File: src/rtl/rotl_seq_unit.sv
// Sequential rotate-left unit: one bit position per clock, valid/ready on
// both sides. Inverts the combinational rotate-right barrel shifter.
module rotl_seq_unit #(
    parameter int WIDTH = 4,
    parameter int SHW   = 2
) (
    input  logic             clk,
    input  logic             rst,
    input  logic             in_valid,
    output logic             in_ready,
    input  logic [WIDTH-1:0] data_in,
    input  logic [SHW-1:0]   amt,
    output logic             out_valid,
    input  logic             out_ready,
    output logic [WIDTH-1:0] data_out,
    output logic             busy
);

    typedef enum logic [1:0] {
        IDLE,
        SHIFT,
        DONE
    } state_t;

    state_t           state_q, state_d;
    logic [WIDTH-1:0] data_q, data_d;
    logic [SHW-1:0]   cnt_q, cnt_d;

    always_ff @(posedge clk) begin
        if (rst) begin
            state_q <= IDLE;
            data_q  <= '0;
            cnt_q   <= '0;
        end else begin
            state_q <= state_d;
            data_q  <= data_d;
            cnt_q   <= cnt_d;
        end
    end

    always_comb begin
        state_d = state_q;
        data_d  = data_q;
        cnt_d   = cnt_q;
        unique case (state_q)
            IDLE: begin
                if (in_valid) begin
                    data_d  = data_in;
                    cnt_d   = amt;
                    state_d = (amt == '0) ? DONE : SHIFT;
                end
            end
            SHIFT: begin
                data_d = {data_q[WIDTH-2:0], data_q[WIDTH-1]};
                cnt_d  = cnt_q - 1'b1;
                if (cnt_q == SHW'(1)) begin
                    state_d = DONE;
                end
            end
            DONE: begin
                // A pending input word is not accepted here; it waits for IDLE.
                if (out_ready) begin
                    state_d = IDLE;
                end
            end
            default: state_d = IDLE;
        endcase
    end

    assign in_ready  = (state_q == IDLE);
    assign out_valid = (state_q == DONE);
    assign busy      = (state_q != IDLE);
    assign data_out  = data_q;

endmodule

File: config.mk
export PLATFORM = ihp-sg13g2
export DESIGN_NAME = rotl_seq_unit
export DESIGN_NICKNAME = d
export VERILOG_FILES = /design/src/rtl/rotl_seq_unit.sv
export SDC_FILE = /design/constraint.sdc
export NUM_CORES = 1
export LEC_CHECK = 0
export BUFFER_PORTS_ARGS = -buffer_cell sg13g2_buf_2
export CORE_AREA = 20 20 83 86
export CTS_CLUSTER_DIAMETER = 200
export DETAILED_ROUTE_END_ITERATION = 7
export DIE_AREA = 0 0 103 106
export PLACE_DENSITY_LB_ADDON = 0.3
export SLEW_MARGIN = 20
export SYNTH_ARGS = -nofsm -noshare
export SYNTH_HDL_FRONTEND = slang
export SYNTH_SLANG_ARGS = --single-unit
File: constraint.sdc
create_clock -name clk -period 0.9 [get_ports clk]
set_input_delay 0.09 -clock clk [delete_from_list [all_inputs] [get_ports clk]]
set_output_delay 0.09 -clock clk [all_outputs]
set_load 0.05 [all_outputs]
# ---- Yosys cells after proc, flatten, opt, wreduce, memory -nomap -nowiden
# Cells that the tools add are included.
dict set report word_totals {
  ff_bits 8
  inputBits 10
  out_inout_bits 7
}
dict set report op_classes {
  add_sub_neg 1
  n_eq_ne 6
  mux 9
  n_reduce_logical 6
}
# op count
set op_table {}
lappend op_table {{$mux 2} 5}
lappend op_table {{$pmux 4 s2} 1}
lappend op_table {{$pmux 2 s3} 1}
lappend op_table {{$eq 2x1->1 const B} 2}
lappend op_table {{$logic_not 2->1} 2}
lappend op_table {{$mux 4} 1}
lappend op_table {{$ne 2x2->1 const B} 2}
lappend op_table {{$pmux 2 s2} 1}
lappend op_table {{$reduce_bool 2->1} 2}
lappend op_table {{$reduce_and 3->1} 1}
lappend op_table {{$eq 2x2->1 const B} 1}
lappend op_table {{$ne 2x1->1 const B} 1}
lappend op_table {{$reduce_and 2->1} 1}
lappend op_table {{$sub 2x1->2 const B} 1}

# ---- Longest topological paths before layout
# Gate-level depths: netlist of the first run.
dict set report logic_depth {
  depth_word 4
  depth_mapped 5
  ltp_nobuf 3
}

# ---- Worst setup path before layout of the first run
# OpenSTA, ideal clock, no wires.
dict set report synth_path {
  path_type {register -> register}
  from {reg state_q[0]}
  to {reg state_q[1]}
  arrival_ns 0.920
  t_required_ns 0.778
  slack_ns -0.142
  path_stages_with_launch 6
  n_path_buf 2
  period_less_slack_ns 1.042
  path_cell_list {dfrbpq_1 > buf_16 > buf_16 > nor2b_1 > a22oi_1 > a21oi_1}
}
dict set report synth_via {
  elab_chain_cells 3
}
# item line_no
set synth_rtl {}
lappend synth_rtl {{start, declared} 25} ;# state_t state_q, state_d;
lappend synth_rtl {{start signal, assigned} 35} ;# state_q <= state_d;
lappend synth_rtl {{$eq 2x2->1 *} n/a}
lappend synth_rtl {{via out_valid} 13} ;# output logic out_valid,
lappend synth_rtl {{$ne 2x1->1 (no line)} n/a}
lappend synth_rtl {{$reduce_and 3->1 (no line)} n/a}
# Mark *: on every way through the listed nets, which the timed path passes. The rest lies on a longest branch.
# A chain may end at the register's enable or synchronous reset.

# ---- Final worst setup path of the first run
dict set report layout_path {
  from {reg state_q[1]}
  to {out out_valid}
}
dict set report layout_via {
  elab_chain_cells 1
}
# item line_no
set layout_rtl {}
lappend layout_rtl {{$eq 2x2->1} 71} ;# assign out_valid = (state_q == DONE);
lappend layout_rtl {{end, declared} 13}
# No other way between the ends.

==> results of run 1 <==
routing by layer:
metal | up-vias | track usage (%)
Metal5 | - | 0
Metal4 | 0 | 0
Metal3 | 11 | 3.62
Metal2 | 221 | 6.94
Metal1 | 266 | -
power breakdown:
part           total, mW  internal (mW)  switching (mW)
Combinational      0.249          0.114           0.136
Sequential         0.546          0.525          0.0215
Clock              0.151         0.0661          0.0849
Total              0.947          0.705           0.242
cell families after synthesis:
family	Yosys count	synth area share, %
buffers and inverters	9	14.8
multiplexers	5	9.18
AO/OA/AOI/OAI	17	16.3
flip-flops	8	36.7
AND/OR/NAND/NOR	22	22.3
other	1	0.680
final cells by class:
type | instances | area, um2
tie | 8 | 58.1
timing repair buffer | 21 | 196
inverter | 4 | 21.8
clock buffer | 3 | 27.2
fill | 261 | 2560
sequential | 8 | 394
multi-input combinational | 44 | 513
cell usage after synthesis:
cell type	instances
nand3b_1	7
a21oi_2	1
tiehi	1
mux2_1	1
a21oi_1	7
buf_4	1
mux2_2	4
dfrbpq_1	8
nand2b_1	5
a22oi_1	2
nor2b_1	5
buf_16	2
buf_1	1
or2_1	1
nand2b_2	1
buf_8	1
or3_1	1
or2_2	1
nor2_2	1
o21ai_1	5
inv_1	4
a221oi_1	2
cells in the final DEF (no fill, tap or decap), drive strengths merged, types with 4 or more instances in the layout:
master,count
nor2b,5
mux2,5
tiehi,8
nand2b,6
dfrbpq,8
a21oi,8
nand3b,7
o21ai,5
inv,4
buf,24
how the worst max path moves through the flow:
| stage | from | to |
|---|---|---|
| floorplan | state_q[0] | state_q[1] |
| global placement | state_q[1] | state_q[0] |
| detailed placement | state_q[0] | state_q[0] |
| CTS | state_q[1] | out_valid |
| global route | state_q[1] | out_valid |
| finish | state_q[1] | out_valid |
sequential cells by signal (all words and copies together), names as in the netlist:
register	cells
data_out	4
state_q	2
cnt_q	2
worst register-to-register path, delay by kind of cell (launching register included):
kind	cells	stage delay [ns]
AOI/OAI and AO/OA	3	0.31
buffers and inverters	1	0.12
DFF	1	0.23
==> impl_results.md, run 1 <==
* GP Congestion at 0.469
* Standard-cell rows at 16
* Final hold vios at 0
* Post-route cell area at 1210 um2
* Final core occ at 32.1%
* Initial DRC count at 40
* Worst EP required at 0.81 ns
* Synth unique cells at 22
* Vias at 498
* DP HPWL at 1510 um
* Unrepaired setup endpoints after global routing: false
* Crit Path Max Fanout at 8
* Vias in the first global route at 469
* Hold path start: rst
* Well Taps at 0
* Crit end category: output pin
* Startpoint Class: flip-flop
* RR Endpoint: state_q[0]
* Area leader, netlist: dfrbpq_1
* Flop2flop setup slack at 0.10 ns
* Crit path depth at 3
* WHS Path Cells at 2
* WL final at 1870 um
* Die area at 10,900 um2
* Metal2 Routed Length at 1060 um
* Worst path slowest cell: dfrbpq_2
* Reg2Reg Depth at 4
* CTS tree: built
* Pins over their fanout limit at 0
* # hold bufs at CTS at 0
* Arrival time worst endpoint at 0.73 ns
* Power, Total at 0.947 mW
* Synth top area cells: dfrbpq_1 (37%), buf_16 (8.5%), nand3b_1 (8.3%)
* Fraction of layout cells with a size suffix above 1 at 35.2%
* Pin slew with the least headroom to its limit at 0.134 ns
* Nets at 100
* Critical setup path kind: flip-flop to output pin
* Worst Hold Class: input pin to flip-flop
* Synth warn at 1
* Post-synth top area share at 36.7%
* # resized after CTS at 0
* PortBufs at 16
* Critical Path Max Stage Delay at 0.21 ns
* H-tree levels at 1
* Leakage Power at 164 nW
* CTS Buf Count at 3
* Hold slack at 0.113 ns
* Metal4 WL at 41 um
* Latest clock arrival within the worst-skew pair at 0.16 ns
* Initial Util at 28.3%
* Synth Register Bits at 8
* Status: finished clean
* Metal3 wire length at 771 um
* Mapped Avg Cell Area at 17.2 um2
* IO Pins at 17
* Num Clock Sinks at 8
* CP Buf/Inv Count at 2
* Fin cells at 88
* Cells after synthesis at 62
* Area grow syn2layout at 13.4%
* Drt pass-1 iters at 4
* Reg2Reg Launch Point: state_q[0]
* Final period util at 91.3%
* Chip width at 103 um
* Sequential fraction of the synthesis area at 36.7%
* Root Buffer: buf_2
* Area after DPL at 1170 um2
* Final setup viols at 0
* Worst slew margin at 94.7%
* Worst-path cell chain: buf_4, nor2b_2, buf_4
* Max Slew Vio Count at 0
* Crit-path most repeated cell: buf_4
* Max-Cap Viols at 0
* Chip Height at 106 um
* DR DRC count at 0
* Core Box Area at 3770 um2
* P per Cell Area at 782 nW/um2
* Total GRT Usage at 2.51%
* First-pass GRT wire length at 2880 um
* Setup bufs post-CTS at 0
* Worst slack, placed at 0.105 ns
* Final ANT Viol Nets at 0
* Aggregate global routing overflow at 0
* Setup TNS Final at 0 ns
* Initial antenna violation count at 0
* Deepest clock path buffer count at 2
* Max Used Layer: Metal4
* Drt wl/cell at 21.3 um
* Clk pin slew, worst setup/hold paths at 0.05 ns
* WHS Endpoint: cnt_q[0]
* Post-route worst setup slack at 0.0784 ns
* Peak Freq at 1220 MHz
* Post-Place Cells at 85
* Worst vdd ir at 5.59 mV
* Largest net degree at the start of global routing at 9
* Setup Skew at 0.000145 ns
* Vias per inst at 5.66
* Min Tclk post-route at 0.822 ns
* Antenna Diode Count at 0
* Cell family contributing the most delay on the critical path: buffers and inverters
* Post-synthesis cell area at 1070 um2
Note: power is estimated with default switching activity, not from simulation.
==> run 2: changes to the inputs <==
==> constraint.sdc (replaced) <==
create_clock -name clk -period 0.9 [get_ports clk]
set_input_delay 0.09 -clock clk [delete_from_list [all_inputs] [get_ports clk]]
set_output_delay 0.09 -clock clk [all_outputs]
set_load 0.1 [all_outputs]
==> impl_results.md, run 2 (synthesis results as in run 1) <==
* Startpoint Class: flip-flop
* Crit end category: output pin
* Vias in the first global route at 477
* Arrival time worst endpoint at 0.74 ns
* CP Capture Point: in_ready
* Critical Path Source: state_q[1]
* CTS Buf Count at 3
* Min Tclk post-route at 0.829 ns
* Final period util at 92.1%
* Core Box Area at 3770 um2
* DR DRC count at 0
* Nets at 100
* Standard-cell rows at 16
* Most common cell after layout, fill and taps aside: buf_2
* Setup Skew at 0.00394 ns
* Crit Path Max Fanout at 7
* DP HPWL at 1580 um
* Max-Cap Viols at 0
* Pin slew with the least headroom to its limit at 0.222 ns
* Antenna Diode Count at 0
* Num Clock Sinks at 8
* Latest clock arrival within the worst-skew pair at 0.17 ns
* CTS tree: built
* Max Slew Vio Count at 0
* Leakage Power at 165 nW
* Largest net degree at the start of global routing at 9
* Metal3 wire length at 702 um
* Critical setup path kind: flip-flop to output pin
* Max FFs per register at 4
* # hold bufs at CTS at 0
* Peak Freq at 1210 MHz
* Worst vdd ir at 6.55 mV
* Post-route worst setup slack at 0.0714 ns
* Chip Height at 106 um
* Worst EP required at 0.81 ns
* Worst Hold Class: input pin to flip-flop
* Worst slew margin at 91.2%
* WL final at 2010 um
* Clk pin slew, worst setup/hold paths at 0.06 ns
* Vias per inst at 5.38
* Final setup viols at 0
* H-tree levels at 1
* RR Endpoint: data_out[3]
* Metal4 WL at 44 um
* Initial Util at 28.3%
* Initial antenna violation count at 0
* Fillers at 252
* Unrepaired setup endpoints after global routing: false
* Pins over their fanout limit at 0
* IO Pins at 17
* Root Buffer: buf_2
* Post-Place Cells at 85
* Flop2flop setup slack at 0.12 ns
* Vias at 479
* Drt pass-1 iters at 4
* Hold slack at 0.102 ns
* First-pass GRT wire length at 3110 um
* PortBufs at 16
* Chip width at 103 um
* Metal2 Routed Length at 1260 um
* Fraction of layout cells with a size suffix above 1 at 40.4%
* GP Congestion at 0.453
* Die area at 10,900 um2
* Aggregate global routing overflow at 0
* Commonest non-fill, non-tap cells in the layout: buf_2 (16), tiehi (8), a21oi_1 (7), nand3b_1 (7), dfrbpq_2 (6)
* Well Taps at 0
* P per Cell Area at 844 nW/um2
* Final hold vios at 0
* Fin cells at 89
* Worst slack, placed at 0.137 ns
* Setup TNS Final at 0 ns
* Drt wl/cell at 22.6 um
* WHS Path Cells at 2
* Area grow syn2layout at 16.0%
* Final ANT Viol Nets at 0
* Total GRT Usage at 2.75%
* Deepest clock path buffer count at 2
* Reg2Reg Depth at 4
* Reg2Reg Launch Point: state_q[0]
* Status: finished clean
* Initial DRC count at 16
run 2: cell types whose count changed in the layout (fill, tap and decap cells not counted), sizes merged:
| cell | change |
|---|---|
| buf | +1 |
run 2: cell type report:
type	count	area [um2]	share of cell area (%)
multi-input combinational	44	513	41.5
inverter	4	23.6	1.91
timing repair buffer	21	205	16.6
clock buffer	4	34.5	2.79
tie	8	58.1	4.69
sequential	8	403	32.6
run 2: how the worst min path moves through the flow:
| stage | slack, ns | end | startpoint |
|---|---|---|---|
| floorplan | 0.14 | cnt_q[0] | rst |
| global placement | 0.29 | cnt_q[0] | rst |
| detailed placement | 0.29 | cnt_q[0] | rst |
| CTS | 0.10 | cnt_q[0] | rst |
| global route | 0.10 | cnt_q[0] | rst |
| finish | 0.10 | cnt_q[0] | rst |
run 2: critical path: stages (launching register included):
cell	delay [ns]
dfrbpq_2	0.22
or2_2	0.16
inv_2	0.03
buf_4	0.15
run 2: metal layers:
layer / track usage (%) / vias to the layer above / share of wire, %
Metal1: - / 266 / -
Metal4: 0 / 0 / 2.2
Metal3: 3.32 / 11 / 35
Metal5: 0 / - / 0
Metal2: 8.46 / 202 / 63
run 2: power by group:
group | switching (mW) | internal (mW) | total [mW]
logic | 0.196 | 0.120 | 0.316
clock network | 0.0972 | 0.0788 | 0.176
registers | 0.0224 | 0.530 | 0.552
run 2: repair_timing:
action	4_1_cts	5_1_grt
resized for setup	2	2
pin swaps	0	0
endpoints found under the setup margin	2	3
setup buffers	0	0
run 2: per-stage QoR:
stage / power, mW / utilization [%] / area [um2]
6_report: 1.04 / 32.8 / 1240
5_1_grt: 1.08 / 32.8 / 1240
4_1_cts: 1.04 / 32.6 / 1230
3_5_place_dp: 0.868 / 31.4 / 1180
3_3_place_gp: 0.866 / 31.4 / 1180
2_1_floorplan: 0.844 / - / 1130
==> run 3: changes to the inputs <==
--- a/config.mk
+++ b/config.mk
@@ -7,6 +7,7 @@
 export LEC_CHECK = 0
 export BUFFER_PORTS_ARGS = -buffer_cell sg13g2_buf_2
 export CORE_AREA = 20 20 83 86
+export CTS_BUF_LIST = sg13g2_buf_16
 export CTS_CLUSTER_DIAMETER = 200
 export DETAILED_ROUTE_END_ITERATION = 7
 export DIE_AREA = 0 0 103 106
==> impl_results.md, run 3 (synthesis results as in run 1) <==
* Crit end category: output pin
* Worst slack, placed at 0.137 ns
* Clock share of power at 41.9%
* Latest clock arrival within the worst-skew pair at 0.12 ns
* CTS Buf Count at 3
* # hold bufs at CTS at 0
* Power share of the combinational group at 20.7%
* Final period util at 92.6%
* Unrepaired setup endpoints after global routing: false
* P per Cell Area at 1120 nW/um2
* Arrival time worst endpoint at 0.74 ns
* Initial DRC count at 22
* DR DRC count at 0
* Critical setup path kind: flip-flop to output pin
* Initial Util at 28.3%
* Multi-input gate area at 513 um2
* Commonest non-fill, non-tap cells in the layout: buf_2 (16), tiehi (8), a21oi_1 (7), nand3b_1 (7)
* Fillers at 245
* Status: finished clean
* Antenna Diode Count at 0
* Cell family contributing the most delay on the critical path: buffers and inverters
* Initial antenna violation count at 0
* Root Buffer: buf_16
* Largest net degree at the start of global routing at 9
* Vias per inst at 5.15
* Most common cell after layout, fill and taps aside: buf_2
* Pins over their fanout limit at 0
* Total GRT Usage at 2.72%
* Core Box Area at 3770 um2
* Final ANT Viol Nets at 0
* Nets at 100
* Setup bufs post-CTS at 0
* Num Clock Sinks at 8
* Critical Path Max Stage Delay at 0.22 ns
* Vias at 458
* Max Slew Vio Count at 0
* PortBufs at 16
* First-pass GRT wire length at 3080 um
* Pin slew with the least headroom to its limit at 0.221 ns
* Max-Cap Viols at 0
* Well Taps at 0
* Max FFs per register at 4
* Post-Place Cells at 85
* Switching Share at 23.7%
* GP Congestion at 0.453
* Chip width at 103 um
* Final setup viols at 0
* CTS tree: built
* Chip Height at 106 um
* Sequential share of power at 37.4%
* Standard-cell rows at 16
* Peak Freq at 1200 MHz
* Worst EP required at 0.81 ns
* IO Pins at 17
* Vias in the first global route at 475
* Leakage Power at 162 nW
* Final core occ at 35.1%
* Drt wl/cell at 21.8 um
* Worst slew margin at 91.2%
* CP Buf/Inv Count at 2
* Clk pin slew, worst setup/hold paths at 0.02 ns
* Crit Path Max Fanout at 7
* Aggregate global routing overflow at 0
* Worst-path cell chain: or2_2, inv_2, buf_2
* Setup Skew at 0.00119 ns
* Sw power at 0.352 mW
* Min Tclk post-route at 0.834 ns
* Metal2 Routed Length at 1220 um
* Drt pass-1 iters at 2
* Startpoint Class: flip-flop
* Internal Power at 1.13 mW
* Fin cells at 89
* Sequential Area at 401 um2
* Worst vdd ir at 8.44 mV
* Metal3 wire length at 708 um
* Worst Hold Class: input pin to flip-flop
* Die area at 10,900 um2
* Deepest clock path buffer count at 2
* Final hold vios at 0
* Power, Total at 1.49 mW
* WL final at 1940 um
* # resized after CTS at 0
* Worst path slowest cell: dfrbpq_1
* Metal4 WL at 13 um
* Fraction of layout cells with a size suffix above 1 at 39.3%
* Hold slack at 0.161 ns
* Post-route worst setup slack at 0.0663 ns
* Area grow syn2layout at 24.3%
* DP HPWL at 1580 um
* H-tree levels at 1
-- run 3: cell count changes in the layout (fill, tap and decap cells not counted) --
cell      before  now
buf_4          4    1
buf_1          5    4
dfrbpq_1       2    3
dfrbpq_2       6    5
buf_16         0    3
inv_1          3    4
-- run 3: per-stage QoR --
stage	TNS [ns]	cell area, um2
2_1_floorplan	-0.129	1130
3_3_place_gp	0	1180
3_5_place_dp	0	1180
4_1_cts	0	1330
5_1_grt	0	1330
6_report	0	1330
-- run 3: layout make-up --
class                           count  share of cell area [%]
Tie cell                            8                    4.38
Clock inverter                      1                   0.410
Clock buffer                        3                    10.3
Sequential cell                     8                    30.2
Inverter                            4                    1.78
Timing Repair Buffer               21                    14.2
Multi-Input combinational cell     44                    38.7
-- run 3: metal layers --
metal,share of wire (%),track usage [%],vias to the layer above
Metal5,0,0,-
Metal4,0.67,0,0
Metal3,37,3.79,2
Metal2,63,7.68,190
Metal1,-,-,266
-- run 3: power groups by stage --
stage	registers [mW]	logic, mW	clock network (mW)
after floorplan	0.609	0.235	0
after global placement	0.558	0.308	0
after detailed placement	0.560	0.309	0
after CTS	0.556	0.309	0.636
after global routing	0.560	0.328	0.650
final	0.556	0.308	0.623
-- run 3: worst paths after layout --
path / startpoint / end / slack (ns) / depth (start not counted)
max: state_q[1] / in_ready / 0.07 / 3
min: rst / cnt_q[0] / 0.16 / 2
max reg2reg: state_q[0] / data_out[3] / 0.13 / 4
min reg2reg: data_out[0] / data_out[0] / 0.31 / 2
